$ cat src/rtl/rst_conditioner.sv
// -----------------------------------------------------------------------------
// rst_conditioner
//
// Merges every board reset source into one clean active-low reset, rst_n_o,
// which feeds the clock/reset generator (PLL reset and the wb/sdram reset
// shift registers). The raw push-button is synchronised and debounced. A
// software request coming from another clock domain is synchronised and
// edge-detected. Every reset pulse is stretched to a minimum width. The
// cause of the last reset and a saturating count of non-POR resets are
// kept for software.
//
// Ports
//   sys_clk_pad_i  in   1  board clock, the only clock used here
//   rst_n_pad_i    in   1  power-on/config reset, asynchronous, active-low
//   btn_n_i        in   1  raw reset push-button, active-low, asynchronous, bouncy
//   sw_rst_req_i   in   1  software reset request level; a rising edge triggers
//   rst_n_o        out  1  conditioned reset, active-low, registered
//   rst_cause_o    out  2  last cause: 00 power-on, 01 button, 10 software
//   rst_count_o    out  8  non-POR resets since power-on, saturates at 255
// -----------------------------------------------------------------------------
module rst_conditioner #(
   parameter int DEBOUNCE_CYCLES = 50000,
   parameter int PULSE_CYCLES    = 1024,
   parameter int SYNC_STAGES     = 2
) (
   input  logic       sys_clk_pad_i,
   input  logic       rst_n_pad_i,
   input  logic       btn_n_i,
   input  logic       sw_rst_req_i,
   output logic       rst_n_o,
   output logic [1:0] rst_cause_o,
   output logic [7:0] rst_count_o
);

   localparam int DB_W   = $clog2(DEBOUNCE_CYCLES);
   localparam int HOLD_W = $clog2(PULSE_CYCLES);

   localparam logic [DB_W-1:0]   DB_LAST   = DB_W'(DEBOUNCE_CYCLES - 1);
   localparam logic [HOLD_W-1:0] HOLD_LAST = HOLD_W'(PULSE_CYCLES - 1);

   localparam logic [1:0] CAUSE_POR = 2'b00;
   localparam logic [1:0] CAUSE_BTN = 2'b01;
   localparam logic [1:0] CAUSE_SW  = 2'b10;

   typedef enum logic [0:0] {
      ST_HOLD = 1'b0,
      ST_RUN  = 1'b1
   } state_t;

   logic [SYNC_STAGES-1:0] btn_sync_r;
   logic [SYNC_STAGES-1:0] sw_sync_r;
   logic                   btn_sync_s;
   logic                   sw_sync_s;
   logic                   btn_db_r;
   logic [DB_W-1:0]        db_cnt_r;
   logic                   sw_q_r;
   logic                   sw_edge_s;
   state_t                 state_r;
   logic [HOLD_W-1:0]      hold_cnt_r;

   // Increment a reset counter, stopping at all-ones.
   function automatic logic [7:0] sat_inc8(input logic [7:0] val);
      logic [7:0] res;
      if (val == 8'hFF) begin
         res = val;
      end else begin
         res = val + 8'd1;
      end
      return res;
   endfunction

   assign btn_sync_s = btn_sync_r[SYNC_STAGES-1];
   assign sw_sync_s  = sw_sync_r[SYNC_STAGES-1];
   // Only the first cycle of a high request level counts.
   assign sw_edge_s  = sw_sync_s & ~sw_q_r;

   // Synchronisers for button (idle high) and software request (idle low).
   always_ff @(posedge sys_clk_pad_i or negedge rst_n_pad_i) begin
      if (!rst_n_pad_i) begin
         btn_sync_r <= {SYNC_STAGES{1'b1}};
         sw_sync_r  <= {SYNC_STAGES{1'b0}};
      end else begin
         btn_sync_r <= {btn_sync_r[SYNC_STAGES-2:0], btn_n_i};
         sw_sync_r  <= {sw_sync_r[SYNC_STAGES-2:0], sw_rst_req_i};
      end
   end

   // Debouncer: accept a new button level only after it has differed for
   // DEBOUNCE_CYCLES consecutive cycles; any agreement restarts the count.
   always_ff @(posedge sys_clk_pad_i or negedge rst_n_pad_i) begin
      if (!rst_n_pad_i) begin
         btn_db_r <= 1'b1;
         db_cnt_r <= '0;
      end else if (btn_sync_s == btn_db_r) begin
         db_cnt_r <= '0;
      end else if (db_cnt_r == DB_LAST) begin
         btn_db_r <= btn_sync_s;
         db_cnt_r <= '0;
      end else begin
         db_cnt_r <= db_cnt_r + DB_W'(1);
      end
   end

   // Delayed copy of the synchronised request for edge detection.
   always_ff @(posedge sys_clk_pad_i or negedge rst_n_pad_i) begin
      if (!rst_n_pad_i) begin
         sw_q_r <= 1'b0;
      end else begin
         sw_q_r <= sw_sync_s;
      end
   end

   // Reset FSM. rst_n_o always carries the value of the state being entered,
   // so it changes on the same edge as the state and the cause/count fields.
   always_ff @(posedge sys_clk_pad_i or negedge rst_n_pad_i) begin
      if (!rst_n_pad_i) begin
         state_r     <= ST_HOLD;
         hold_cnt_r  <= '0;
         rst_n_o     <= 1'b0;
         rst_cause_o <= CAUSE_POR;
         rst_count_o <= 8'd0;
      end else begin
         case (state_r)
            ST_HOLD: begin
               // Minimum width reached; a button still held keeps us here
               // until its debounced release.
               if ((hold_cnt_r == HOLD_LAST) && btn_db_r) begin
                  state_r <= ST_RUN;
                  rst_n_o <= 1'b1;
               end else begin
                  if (hold_cnt_r != HOLD_LAST) begin
                     hold_cnt_r <= hold_cnt_r + HOLD_W'(1);
                  end else begin
                     hold_cnt_r <= hold_cnt_r;
                  end
                  rst_n_o <= 1'b0;
               end
            end
            ST_RUN: begin
               // Button has priority over a simultaneous software edge.
               if (!btn_db_r) begin
                  state_r     <= ST_HOLD;
                  hold_cnt_r  <= '0;
                  rst_n_o     <= 1'b0;
                  rst_cause_o <= CAUSE_BTN;
                  rst_count_o <= sat_inc8(rst_count_o);
               end else if (sw_edge_s) begin
                  state_r     <= ST_HOLD;
                  hold_cnt_r  <= '0;
                  rst_n_o     <= 1'b0;
                  rst_cause_o <= CAUSE_SW;
                  rst_count_o <= sat_inc8(rst_count_o);
               end else begin
                  rst_n_o <= 1'b1;
               end
            end
            default: begin
               state_r    <= ST_HOLD;
               hold_cnt_r <= '0;
               rst_n_o    <= 1'b0;
            end
         endcase
      end
   end

endmodule

$ cat config.mk
export PLATFORM = asap7
export DESIGN_NAME = rst_conditioner
export DESIGN_NICKNAME = d
export VERILOG_FILES = /design/src/rtl/rst_conditioner.sv
export SDC_FILE = /design/constraint.sdc
export NUM_CORES = 1
export LEC_CHECK = 0
export ABC_CLOCK_PERIOD_IN_PS = 320
export BUFFER_PORTS_ARGS = -buffer_cell BUFx2_ASAP7_75t_R
export CAP_MARGIN = 10
export CORE_ASPECT_RATIO = 1.2
export CORE_MARGIN = 3
export CORE_UTILIZATION = 60
export CORNER = TC
export CTS_CLUSTER_DIAMETER = 8
export DETAILED_ROUTE_END_ITERATION = 6
export PLACE_DENSITY = 0.81
export SLEW_MARGIN = 30
export SYNTH_ARGS = -nofsm -noshare
export SYNTH_HDL_FRONTEND = slang
export SYNTH_SLANG_ARGS = --single-unit
$ cat constraint.sdc
# times in ps, capacitances in fF
create_clock -name sys_clk_pad_i -period 320 [get_ports sys_clk_pad_i]
set_input_delay 64 -clock sys_clk_pad_i [delete_from_list [all_inputs] [get_ports sys_clk_pad_i]]
set_output_delay 64 -clock sys_clk_pad_i [all_outputs]
set_load 3 [all_outputs]
## Yosys cells after proc, flatten, opt, wreduce, memory -nomap -nowiden

Index checks and enable logic that the tools add are counted.

| word-level totals | value |
|---|---|
| bits in read-only memories | 0 |
| output and inout bits | 11 |
| word-level logic and storage cells | 45 |
| bits in writable memories | 0 |
| flip-flop bits (word level) | 43 |
| latch bits | 0 |
| memories | 0 |

| operators by class | value |
|---|---|
| equal/unequal tests | 9 |
| add/subtract/negate cells | 3 |
| bitwise logic cells | 4 |
| divide/modulo/power cells | 0 |
| magnitude comparators | 0 |
| shift-type cells | 0 |
| multipliers | 0 |
| mux-type cells | 16 |
| reduce and logical (&&, ||, !) cells | 4 |

Operators with widths:

| cell | number |
|---|---|
| two-way mux 10 bit | 4 |
| two-way mux 16 bit | 2 |
| two-way mux 8 bit | 3 |
| one-hot mux 10 bit (2 select lines) | 1 |
| adder 16 x 1 -> 16 bit, second input constant | 1 |
| == test 16 bit, second input constant | 1 |
| adder 10 x 1 -> 10 bit, second input constant | 1 |
| == test 10 bit, second input constant | 1 |
| inequality test 10 bit, second input constant | 1 |
| adder 8 x 1 -> 8 bit, second input constant | 1 |
| == test 8 bit, second input constant | 1 |
| two-way mux 2 bit | 2 |
| inequality test 2 bit, second input constant | 2 |
| AND reduction 2 bit | 2 |
| two-way mux 1 bit | 3 |
| inequality test 3 bit, second input constant | 1 |
| inverter 1 bit | 3 |
| AND reduction 3 bit | 1 |
| inequality test 2 x 1 -> 1 bit, second input constant | 1 |
| one-hot mux 1 bit (2 select lines) | 1 |
| bitwise AND 1 bit | 1 |
| == test 1 bit | 1 |
| logical AND 1 bit | 1 |

## Depth between registers and ports, before layout

Gate-level depths: netlist of run 1.

| logic depth | value |
|---|---|
| depth in word-level cells | 5 |
| mapped depth | 6 |
| mapped depth without buffers | 4 |

## Worst setup path before layout of run 1

OpenSTA, ideal clock, no wires.

| timing | value |
|---|---|
| path kind | reg-to-reg |
| start | register db_cnt_r[0] |
| end | register db_cnt_r[8] |
| data required time | 301.2 ps |
| buffers on the path | 2 |
| path slack | 61.7 ps |
| data arrival time | 239.5 ps |
| cell stages (with the launch flop) | 7 |
| path through | DFFASRHQNx1 OR4x1 BUFx6f OR2x2 BUFx6f XOR2x2 AND2x2 |

| between the ends | value |
|---|---|
| longest elaborated chain between the ends | 3 |
| elaborated cells on any way between the ends | 4 |
| those cells by class | add/sub (1); eq/ne (1); mux (2) |

RTL lines:

| what | line | source |
|---|---|---|
| from (decl) | 55 | `logic [DB_W-1:0] db_cnt_r;` |
| from (signal assigned) | 100 | `db_cnt_r <= db_cnt_r + DB_W'(1);` |
| adder 16 x 1 -> 16 bit / == test 16 bit (equally long branches) | 100, 96 |  |
| two-way mux 16 bit (*) | 96 | `end else if (db_cnt_r == DB_LAST) begin` |
| two-way mux 16 bit (*) | 94 | `end else if (btn_sync_s == btn_db_r) begin` |

Every way passes the cells marked *; elsewhere a longest branch is shown, timed or not.
A chain may end at the register's enable or synchronous reset.

## Worst setup path after layout of run 1

| timing | value |
|---|---|
| start | register db_cnt_r[1] |
| end | register db_cnt_r[8] |

The elaborated chain is that of the path after synthesis.

==> metrics, run 1 <==
status finished, final reports clean; Psw 0.0662 mW; DR iter-0 viols 53; simple-gate portion of the synthesized area 26.2%; largest net degree at the start of global routing 33; Yosys warning count 1; most frequent cells in the layout DFFASRHQNx1, TIEHIx1, INVx1, BUFx2, OR3x1; average wire per standard cell 1.56 um; postcts setup bufs 0; Max Clk Rate approximately 3600 MHz; row count 29; cell taking the most area after synthesis DFFASRHQNx1; worst slew pin tran between 100 and 150 ps; post-synthesis xor/xnor area fraction 4.38%; global-route usage over all layers 3.66%; number of cells on the critical path 4; Crit path max-delay family simple AND/OR/NAND/NOR gates; hpwl dp 394 um; Final Hold Viols 0; max_slew headroom a little under three fifths; CP endpoint kind register; initial core utilization 62.8%; pwr/cell area 5150 mW/mm^2; DP Worst Slack around 48 ps; main combinational cell family by area after synthesis simple AND/OR/NAND/NOR gates; Port Buf Inserts 14; routed wire length about 520 um; Total Power 0.196 mW; RSZ-0062 raised after global routing false; core area 52.4 sq um; CTS tree done; Crit. Startpoint db_cnt_r[1]$_DFF_PN0_; CP Cell Sequence OR4x1, OR2x2, XOR2x2, AND2x2; IO Pins 15; final worst-path setup slack 39.0 ps; main area contributors after synthesis DFFASRHQNx1, INVx1, OR3x1; TritonRoute pass-1 iters 2; CP required 361 ps; Startpoint Class register; Clk pwr share 43.3%; via count 2110; Die Y roughly 14 um; CP bufs+invs 0; number of buffers created by CTS 5; vias in the first global route 1975; worst r2r path cells 4; setup violators final 0; synth-to-layout area growth 15.7%; die width 12.8 um; Worst VDD drop 1.95 mV; DIE AREA 180 sq um; post-synthesis sequential area ratio 49.5%; Int Pwr 0.130 mW; fin nets 280; final setup TNS 0 ps; compound-cell area share of the yosys netlist 13.6%; top cell type's share of synthesized area 49.5%; CTS root buf BUFx2; H-tree levels 2; first-pass GRT wire length 901 um; Max-cap violations 0; crit path capture db_cnt_r[8]$_DFF_PN0_; area share of fa/ha/maj cells after synthesis 0%; register-to-register setup slack 39 ps; worst min path class primary input to register; clock buffer depth 2; Yosys cell types 35; RR Endpoint db_cnt_r[8]$_DFF_PN0_; routability cong. 0.554; Switching Share 33.7%; final antenna-violating net count 0; P_leak 26.6 nW; register area 16.3 sq um; #FFs+latches synth 43; Fillers about 270; Syn Inst Count roughly 210; Clock Skew 5.74 ps; Final Critical Period 281 ps; Critical Path AT 322 ps; multi-input logic area 14.6 sq um; pins over their slew limit 0; crit path max-delay cell type DFFASRHQNx1; layout cell share with drive strength beyond 1 24.2%; critical path fanouts, max 9; Flop pwr share 50.0%; kind of critical path register to register; r2r startpoint db_cnt_r[1]$_DFF_PN0_; post-route DRC violation count 0; period utilization roughly 88%; CTS clk-pin slew, worst paths 42 ps; post-DR vias/cell 6.30; ant diodes 0; clk sinks 43; power share of the combinational group under 10%; worst stage delay on the critical path approximately 86 ps; mean post-synth cell area 0.155 sq um; Mapped Area about 33 sq um; grt total ovfl 0; Worst-Skew Late Latency 56 ps
-- cell usage after synthesis --
cell,n
AO32x1,1
OR4x2,1
OA21x2,7
BUFx6f,3
OR3x1,14
AND3x2,2
AO211x2,1
BUFx3,1
OR2x2,5
AND4x2,1
AND2x2,9
NAND3x1,2
XNOR2x2,5
BUFx4f,1
AND5x1,3
DFFASRHQNx1,43
BUFx2,2
AOI221x1,1
NAND2x1,6
AND4x1,2
NOR2x1,9
NOR3x1,5
AO21x1,5
AOI21x1,10
OR5x1,5
TIEHIx1,1
OA211x2,1
OAI21x1,6
AND3x1,12
OR4x1,11
XOR2x2,4
AOI22x1,3
INVx1,28
OA31x2,1
AO221x1,1
-- per-layer routing --
| metal | GRT usage (%) | up-vias | wire length (um) |
|---|---|---|---|
| M1 | - | 822 | - |
| M2 | 7.59 | 1197 | 191 |
| M3 | 8.15 | 79 | 288 |
| M4 | 1.12 | 12 | 32 |
| M5 | 0.697 | 0 | 10 |
| M6 | 0 | 0 | 0 |
| M7 | 0 | - | 0 |
-- cell families after synthesis --
family	count (synthesis)
flops	43
buf+inv	35
xor+xnor	9
compound gates	37
other cells	1
simple gates	87
-- per-stage QoR --
step	cells	hold WS (ps)	area [sq um]	util, %
global route	335	13.3	38.1	72.6
CTS	335	16.6	38.1	72.6
finish	335	17.0	38.1	72.6
floorplan	254	37.3	34.8	-
detailed placement	325	47.5	37.2	71.0
global placement	325	47.0	37.2	71.0
-- sequential cells by signal (all words and copies together) (netlist names) --
register,flops
db_cnt_r,16
rst_cause_o,2
sw_q_r,1
rst_count_o,8
btn_sync_r,2
hold_cnt_r,10
sw_sync_r,2
btn_db_r,1
state_r,1
-- cell type report --
type                    instances  share of cell area (%)
clock buffers                   6                    1.42
clock inverters                 2                   0.498
inverters                      28                    3.22
multi-input cells             133                    38.2
flip-flops and latches         43                    42.8
well taps                      58                    4.44
tie cells                      43                    4.94
repair buffers                 22                    4.44
-- worst min path at each step --
stage | startpoint | end | slack, ps | depth (start not counted)
floorplan | rst_n_pad_i | btn_db_r$_DFFE_PN1P_ | 37 | 0
detailed placement | sw_sync_r[0]$_DFF_PN0_ | sw_sync_r[1]$_DFF_PN0_ | 47 | 1
CTS | sw_rst_req_i | sw_sync_r[0]$_DFF_PN0_ | 17 | 2
global placement | sw_sync_r[0]$_DFF_PN0_ | sw_sync_r[1]$_DFF_PN0_ | 47 | 1
global route | sw_rst_req_i | sw_sync_r[0]$_DFF_PN0_ | 13 | 2
finish | sw_rst_req_i | sw_sync_r[0]$_DFF_PN0_ | 17 | 2
-- power by group through the flow --
stage          registers (mW)  clock network [mW]  logic [mW]
2_1_floorplan           0.102                   0     0.00752
3_3_place_gp            0.102                   0      0.0126
3_5_place_dp            0.102                   0      0.0126
4_1_cts                0.0980              0.0865      0.0131
5_1_grt                0.0982              0.0904      0.0144
6_report               0.0980              0.0849      0.0132
-- repair_timing --
item,in CTS,in global routing
hold buffers,2,0
resized for setup,0,0
hold endpoints to repair,2,0
No activity file was read; power rests on OpenSTA's default activity.
==> run 2: changes to the inputs <==
ABC_AREA = 1   (was not set)
CORE_UTILIZATION = 50   (was 60)
PLACE_DENSITY = 0.69   (was 0.81)
TNS_END_PERCENT = 20   (was not set)
==> run 2 against run 1 <==
Net effect: fmax rose by 4.4%; worst hold slack better by 3.6 ps; sequential power hardly changed; via count is 1.8% lower; largest cell class is now multi-input gates; highest routed layer unchanged.
==> metrics, run 2 <==
vias in the first global route 2010 (+1.8%); pwr/cell area 4740 mW/mm^2 (-8.0%); kind of critical path register to register; first-pass GRT wire length 950 um (+5.4%); status finished, final reports clean; crit path max-delay cell type DFFASRHQNx1; synth cell count leaders DFFASRHQNx1, INVx1, NOR2x1; CP required 358 ps (-3 ps); worst slew pin tran 141 ps (-0.294 ps); CP bufs+invs 1 (+1); CP endpoint kind register; core area 69.3 sq um (+32%); Total Power 0.200 mW (+2.0%); initial core utilization 52.8% (-10 points); setup violators final 0 (unchanged); Yosys warning count 1 (unchanged); fin nets 316 (+13%); register-to-register setup slack 51 ps (+12 ps); Startpoint Class register; CTS clk-pin slew, worst paths 37 ps (-5 ps); max_slew headroom 56.1% (+0.092 points); worst min path class primary input to register; Final Critical Period 269 ps (-11.8 ps); RSZ-0062 raised after global routing false; grt total ovfl 0 (unchanged); Die Y 15.4 um (+8.9%); most frequent CP cell OAI21x1; post-synthesis sequential area ratio 44.6% (-5.0 points); Clock Skew 5.59 ps (-0.156 ps); largest net degree at the start of global routing 31 (-6.1%); DIE AREA 212 sq um (+18%); average wire per standard cell 1.43 um (-8.4%); Port Buf Inserts 14 (unchanged); Mapped Area 36.6 sq um (+11%); H-tree levels 2 (unchanged); clk sinks 43 (unchanged); routability cong. 0.530 (-4.3%); CTS root buf BUFx2; Max-cap violations 0 (unchanged); number of buffers created by CTS 5 (unchanged); DR iter-0 viols 21 (-60%); postcts setup bufs 0 (unchanged); CP Cell Sequence NOR3x1, NAND3x2, OAI21x1, INVx5, OAI21x1, NAND2x2; Syn Inst Count 247 (+17%); ys flop type DFFASRHQNx1; hold path start sw_rst_req_i; P_leak 30.6 nW (+15%); placed cells 369 (+14%); final antenna-violating net count 0 (unchanged); critical path fanouts, max 7 (-2); TritonRoute pass-1 iters 2 (unchanged); top-count cell post-synth DFFASRHQNx1; die width 13.8 um (+8.2%); Design Area, Final 42.2 sq um (+11%); worst stage delay on the critical path 80 ps (-6 ps); r2r startpoint rst_count_o[0]$_DFFE_PN0P_; Top reg by flops db_cnt_r; Crit path max-delay family simple AND/OR/NAND/NOR gates; Max Clk Rate 3710 MHz (+4.4%); mean post-synth cell area 0.148 sq um (-4.6%); Crit. Startpoint rst_count_o[0]$_DFFE_PN0P_; routed wire length 542 um (+3.6%); #FFs+latches synth 43 (unchanged); synth-to-layout area growth 15.3%; IO Pins 15 (unchanged); Cell Area, Placed 41.3 sq um (+11%); CTS tree done; Worst VDD drop 1.70 mV (-13%); row count 33 (+14%); cell taking the most area after synthesis DFFASRHQNx1; Final Hold Viols 0 (unchanged); global-route usage over all layers 3.36% (-0.29 points); period utilization 84.1% (-3.7 points); biggest regs db_cnt_r (16), hold_cnt_r (10), rst_count_o (8); hpwl dp 425 um (+7.9%); pins over their slew limit 0 (unchanged); ant diodes 0 (unchanged); Fillers 392 (+43%); main area contributors after synthesis DFFASRHQNx1, OAI21x1, NOR2x1; number of flip-flops in the largest register 16 (unchanged); post-route DRC violation count 0 (unchanged); final std cells w/o fill 379 (+13%); top cell type's share of synthesized area 44.6% (-5.0 points); post-DR vias/cell 5.47 (-13%); WHS 20.6 ps (+3.59 ps); most frequent cells in the layout DFFASRHQNx1, TIEHIx1, INVx1, NOR2x1, OAI21x1; Worst-Skew Late Latency 55 ps (about the same); Yosys cell types 28 (-20%); layout cell share with drive strength beyond 1 22.0% (-2.1 points); FFs w/ async S/R, synth 100% (unchanged); final setup TNS 0 ps (unchanged); clock buffer depth 2 (unchanged); Critical Path AT 307 ps (-15 ps); via count 2073 (-1.8%)
run 2: cell types whose count changed after synthesis, moves of 6 or more:
cell     change
OAI21x1     +22
NAND2x1     +21
NOR2x1      +20
NAND2x2     +11
OR4x1       -11
OR3x1        -9
NAND3x1      +6
run 2: report_power, final:
part | total [mW] | internal (mW) | leakage (nW) | switching [mW]
Sequential | 0.0977 | 0.0962 | 6.50 | 0.00151
Clock | 0.0899 | 0.0399 | 0.887 | 0.0501
Combinational | 0.0124 | 0.00293 | 23.2 | 0.00942
Total | 0.200 | 0.139 | 30.6 | 0.0610
run 2: per-layer routing:
layer  routed length [um]  GRT usage (%)  vias up  part of all wire (%)
M7                      0              0        -                     0
M6                      0              0        0                     0
M5                      9          0.861        0                   1.7
M4                     25           1.18       15                   4.6
M3                    292           7.46       42                    54
M2                    214           6.68     1161                    39
M1                      -              -      855                     -
run 2: timing repair:
item	CTS	global route
gates resized for setup	0	0
endpoints found under the hold margin	0	2
hold buffers	0	2
run 2: final timing paths:
check                      cells after the start                    endpoint
min reg2reg                                    1     btn_sync_r[1]$_DFF_PN1_
max                                            6  rst_count_o[4]$_DFFE_PN0P_
max in group asynchronous                      2      db_cnt_r[15]$_DFF_PN0_
max reg2reg                                    6  rst_count_o[4]$_DFFE_PN0P_
min                                            2      sw_sync_r[0]$_DFF_PN0_
min in group asynchronous                      1  rst_count_o[4]$_DFFE_PN0P_
run 2: cell families after synthesis:
family          synth area share [%]
other cells                    0.120
xor+xnor                        4.86
flops                           44.6
compound gates                  14.2
simple gates                    29.6
buf+inv                         6.62
run 2: cell type report:
type / instances / area [sq um] / share of cell area, %
repair buffers: 18 / 1.40 / 3.32
well taps: 66 / 1.92 / 4.56
inverters: 40 / 2.08 / 4.94
multi-input cells: 161 / 17.8 / 42.2
tie cells: 43 / 1.88 / 4.46
clock buffers: 8 / 0.787 / 1.87
flip-flops and latches: 43 / 16.3 / 38.6
run 2: through the flow:
step,utilization (%),setup slack (ps)
final,60.9,50.8
after global routing,60.9,37.7
after detailed placement,59.6,50.5
after floorplan,-,64.5
after CTS,60.7,47.8
after global placement,59.6,52.5
==> run 3: changes to the inputs <==
ABC_CLOCK_PERIOD_IN_PS = 243   (was 320)
PLACE_DENSITY = 0.72   (was 0.69)
clock period = 243 ps   (was 320 ps; I/O delays follow)
==> run 3 against run 2 <==
Net effect: clock skew up 0.28 ps; via count rose by 12%; clock power up 29%; critical path depth up 3; largest power group unchanged; register-to-register slack got worse by 47 ps; cell area rose by 9.4%; critical endpoint is now db_cnt_r[14]$_DFF_PN0_; largest cell class unchanged; sequential share of layout area shrank 3.3 points; global-route usage up 0.23 points.
==> metrics, run 3 (same netlist as run 2, synthesis figures left out) <==
period utilization 98.4% (+14 points); Int Pwr 0.175 mW (+26%); Max Clk Rate 4180 MHz (+13%); die width 13.8 um (unchanged); clk sinks 43 (unchanged); critical path fanouts, max 3 (-4); TritonRoute pass-1 iters 3 (+1); initial core utilization 52.8% (unchanged); RSZ-0062 raised after global routing true; Total Power 0.263 mW (+32%); Final Hold Viols 0 (unchanged); final antenna-violating net count 0 (unchanged); via count 2320 (+12%); P_leak 40.1 nW (+31%); setup violators final 0 (unchanged); Fillers 358 (-8.7%); CTS root buf BUFx2; CP required 281 ps (-77 ps); worst min path class primary input to asynchronous set/reset pin; CTS tree done; synth-to-layout area growth 26.2%; Crit path max-delay family simple AND/OR/NAND/NOR gates; Max-cap violations 0 (unchanged); layout cell share with drive strength beyond 1 32.9% (+11 points); number of buffers created by CTS 5 (unchanged); pwr/cell area 5700 mW/mm^2 (+20%); Clk pwr share 44.0% (-1.0 points); Top reg by flops db_cnt_r; post-DR vias/cell 5.54 (+1.2%); highest metal used M5; CP bufs+invs 2 (+1); number of flip-flops in the largest register 16 (unchanged); DIE AREA 212 sq um (unchanged); fin nets 356 (+13%); max_slew headroom 61.0% (+4.9 points); global-route usage over all layers 3.60% (+0.23 points); IO Pins 15 (unchanged); WL M2 223 um (+4.2%); H-tree levels 2 (unchanged); kind of critical path register to register; most frequent cells in the layout DFFASRHQNx1, TIEHIx1, BUFx3, NOR2x1, OAI21x1; vias in the first global route 2319 (+15%); power share of the combinational group 7.4% (+1.2 points); worst slew pin tran 125 ps (-15.8 ps); crit path max-delay cell type DFFASRHQNx1; pins over their slew limit 0 (unchanged); WHS 5.05 ps (-15.5 ps); Cell Area, Placed 44.6 sq um (+8.1%); ant diodes 0 (unchanged); Die Y 15.4 um (unchanged); CP endpoint kind register; DR iter-0 viols 30 (+43%); worst stage delay on the critical path 69 ps (-10 ps); routability cong. 0.550 (+3.8%); hpwl dp 477 um (+12%); M4 routed WL 39 um (+56%); core area 69.3 sq um (unchanged); average wire per standard cell 1.40 um (-1.9%); routed wire length 588 um (+8.5%); Psw 0.0882 mW (+45%); Switching Share 33.5% (+3.0 points); row count 33 (unchanged); Clock Skew 5.86 ps (+0.276 ps); Startpoint Class register; Port Buf Inserts 14 (unchanged); Worst VDD drop 2.08 mV (+23%); first-pass GRT wire length 1030 um (+8.4%); status finished, final reports clean; final core occ 66.6% (+5.7 points); post-route DRC violation count 0 (unchanged); Final Critical Period 239 ps (-30.2 ps); Design Area, Final 46.2 sq um (+9.4%); CTS clk-pin slew, worst paths 42 ps (+5 ps); largest net degree at the start of global routing 28 (-9.7%); clock buffer depth 2 (unchanged); CP Cell Sequence NOR2x1, NAND2x1, INVx2, NAND2x2, NOR2x2, BUFx6f, NAND2x2, NAND2x1, NOR2x1; biggest regs db_cnt_r (16), hold_cnt_r (10), rst_count_o (8); Critical Path AT 277 ps (-31 ps); Flop pwr share 48.6% (-0.3 points); grt total ovfl 0 (unchanged); M3 WL post-DR 318 um (+8.9%); Worst-Skew Late Latency 56 ps (about the same)
[run 3: cell types whose count changed in the layout (fill, tap and decap cells not counted), sizes merged]
cell	delta
BUF	+38
INV	+2
[run 3: final timing paths]
| kind | to | cells past startpoint | start | slack (ps) |
|---|---|---|---|---|
| max in group asynchronous | state_r$_DFF_PN0_ | 2 | rst_n_pad_i | 158 |
| worst max register to register | db_cnt_r[14]$_DFF_PN0_ | 9 | db_cnt_r[0]$_DFF_PN0_ | 4 |
| worst max-delay path | db_cnt_r[14]$_DFF_PN0_ | 9 | db_cnt_r[0]$_DFF_PN0_ | 4 |
| worst min register to register | sw_q_r$_DFF_PN0_ | 1 | sw_sync_r[1]$_DFF_PN0_ | 47 |
| min in group sys_clk_pad_i | sw_sync_r[0]$_DFF_PN0_ | 3 | sw_rst_req_i | 18 |
| worst min-delay path | rst_count_o[4]$_DFFE_PN0P_ | 1 | rst_n_pad_i | 5 |
[run 3: timing repair]
item / 4_1_cts / 5_1_grt
resized for setup: 7 / 10
setup buffers: 1 / 1
endpoints found under the setup margin: 4 / 19
pin swaps: 0 / 8
endpoints found under the hold margin: 2 / 2
hold buffers: 2 / 2
[run 3: power by group through the flow]
stage	registers [mW]	clock network [mW]	logic, mW
floorplan	0.133	0	0.00982
global placement	0.133	0	0.0182
detailed placement	0.133	0	0.0184
CTS	0.128	0.117	0.0189
global route	0.128	0.123	0.0211
finish	0.128	0.116	0.0195
[run 3: metrics by stage]
| step | cells | setup WS (ps) | setup TNS (ps) |
|---|---|---|---|
| 6_report | 419 | 3.94 | 0 |
| 2_1_floorplan | 289 | -11.7 | -99.5 |
| 3_5_place_dp | 406 | 5.81 | 0 |
| 5_1_grt | 419 | -8.91 | -18.2 |
| 4_1_cts | 416 | 0.150 | 0 |
| 3_3_place_gp | 406 | 10.9 | 0 |
[run 3: final cells by class]
| class | instances | area, sq um | area share (%) |
|---|---|---|---|
| Sequential cell | 43 | 16.3 | 35.3 |
| Inverter | 40 | 2.20 | 4.77 |
| Tie cell | 43 | 1.88 | 4.07 |
| Clock inverter | 2 | 0.175 | 0.379 |
| Timing Repair Buffer | 58 | 5.25 | 11.4 |
| Tap cell | 66 | 1.92 | 4.17 |
| Multi-Input combinational cell | 161 | 17.9 | 38.7 |
| Clock buffer | 6 | 0.569 | 1.23 |
[run 3: per-layer routing]
layer | GRT usage (%) | vias to the layer above
M7 | 0 | -
M3 | 8.01 | 70
M4 | 1.12 | 11
M2 | 7.50 | 1303
M1 | - | 936
M5 | 0.574 | 0
M6 | 0 | 0
[run 3: worst reg2reg max path, stage delays in order (launching register included)]
cell and delay, ps:
DFFASRHQNx1 69, NOR2x1 23, NAND2x1 20, INVx2 17, NAND2x2 19, NOR2x2 18
BUFx6f 22, NAND2x2 12, NAND2x1 10, NOR2x1 11
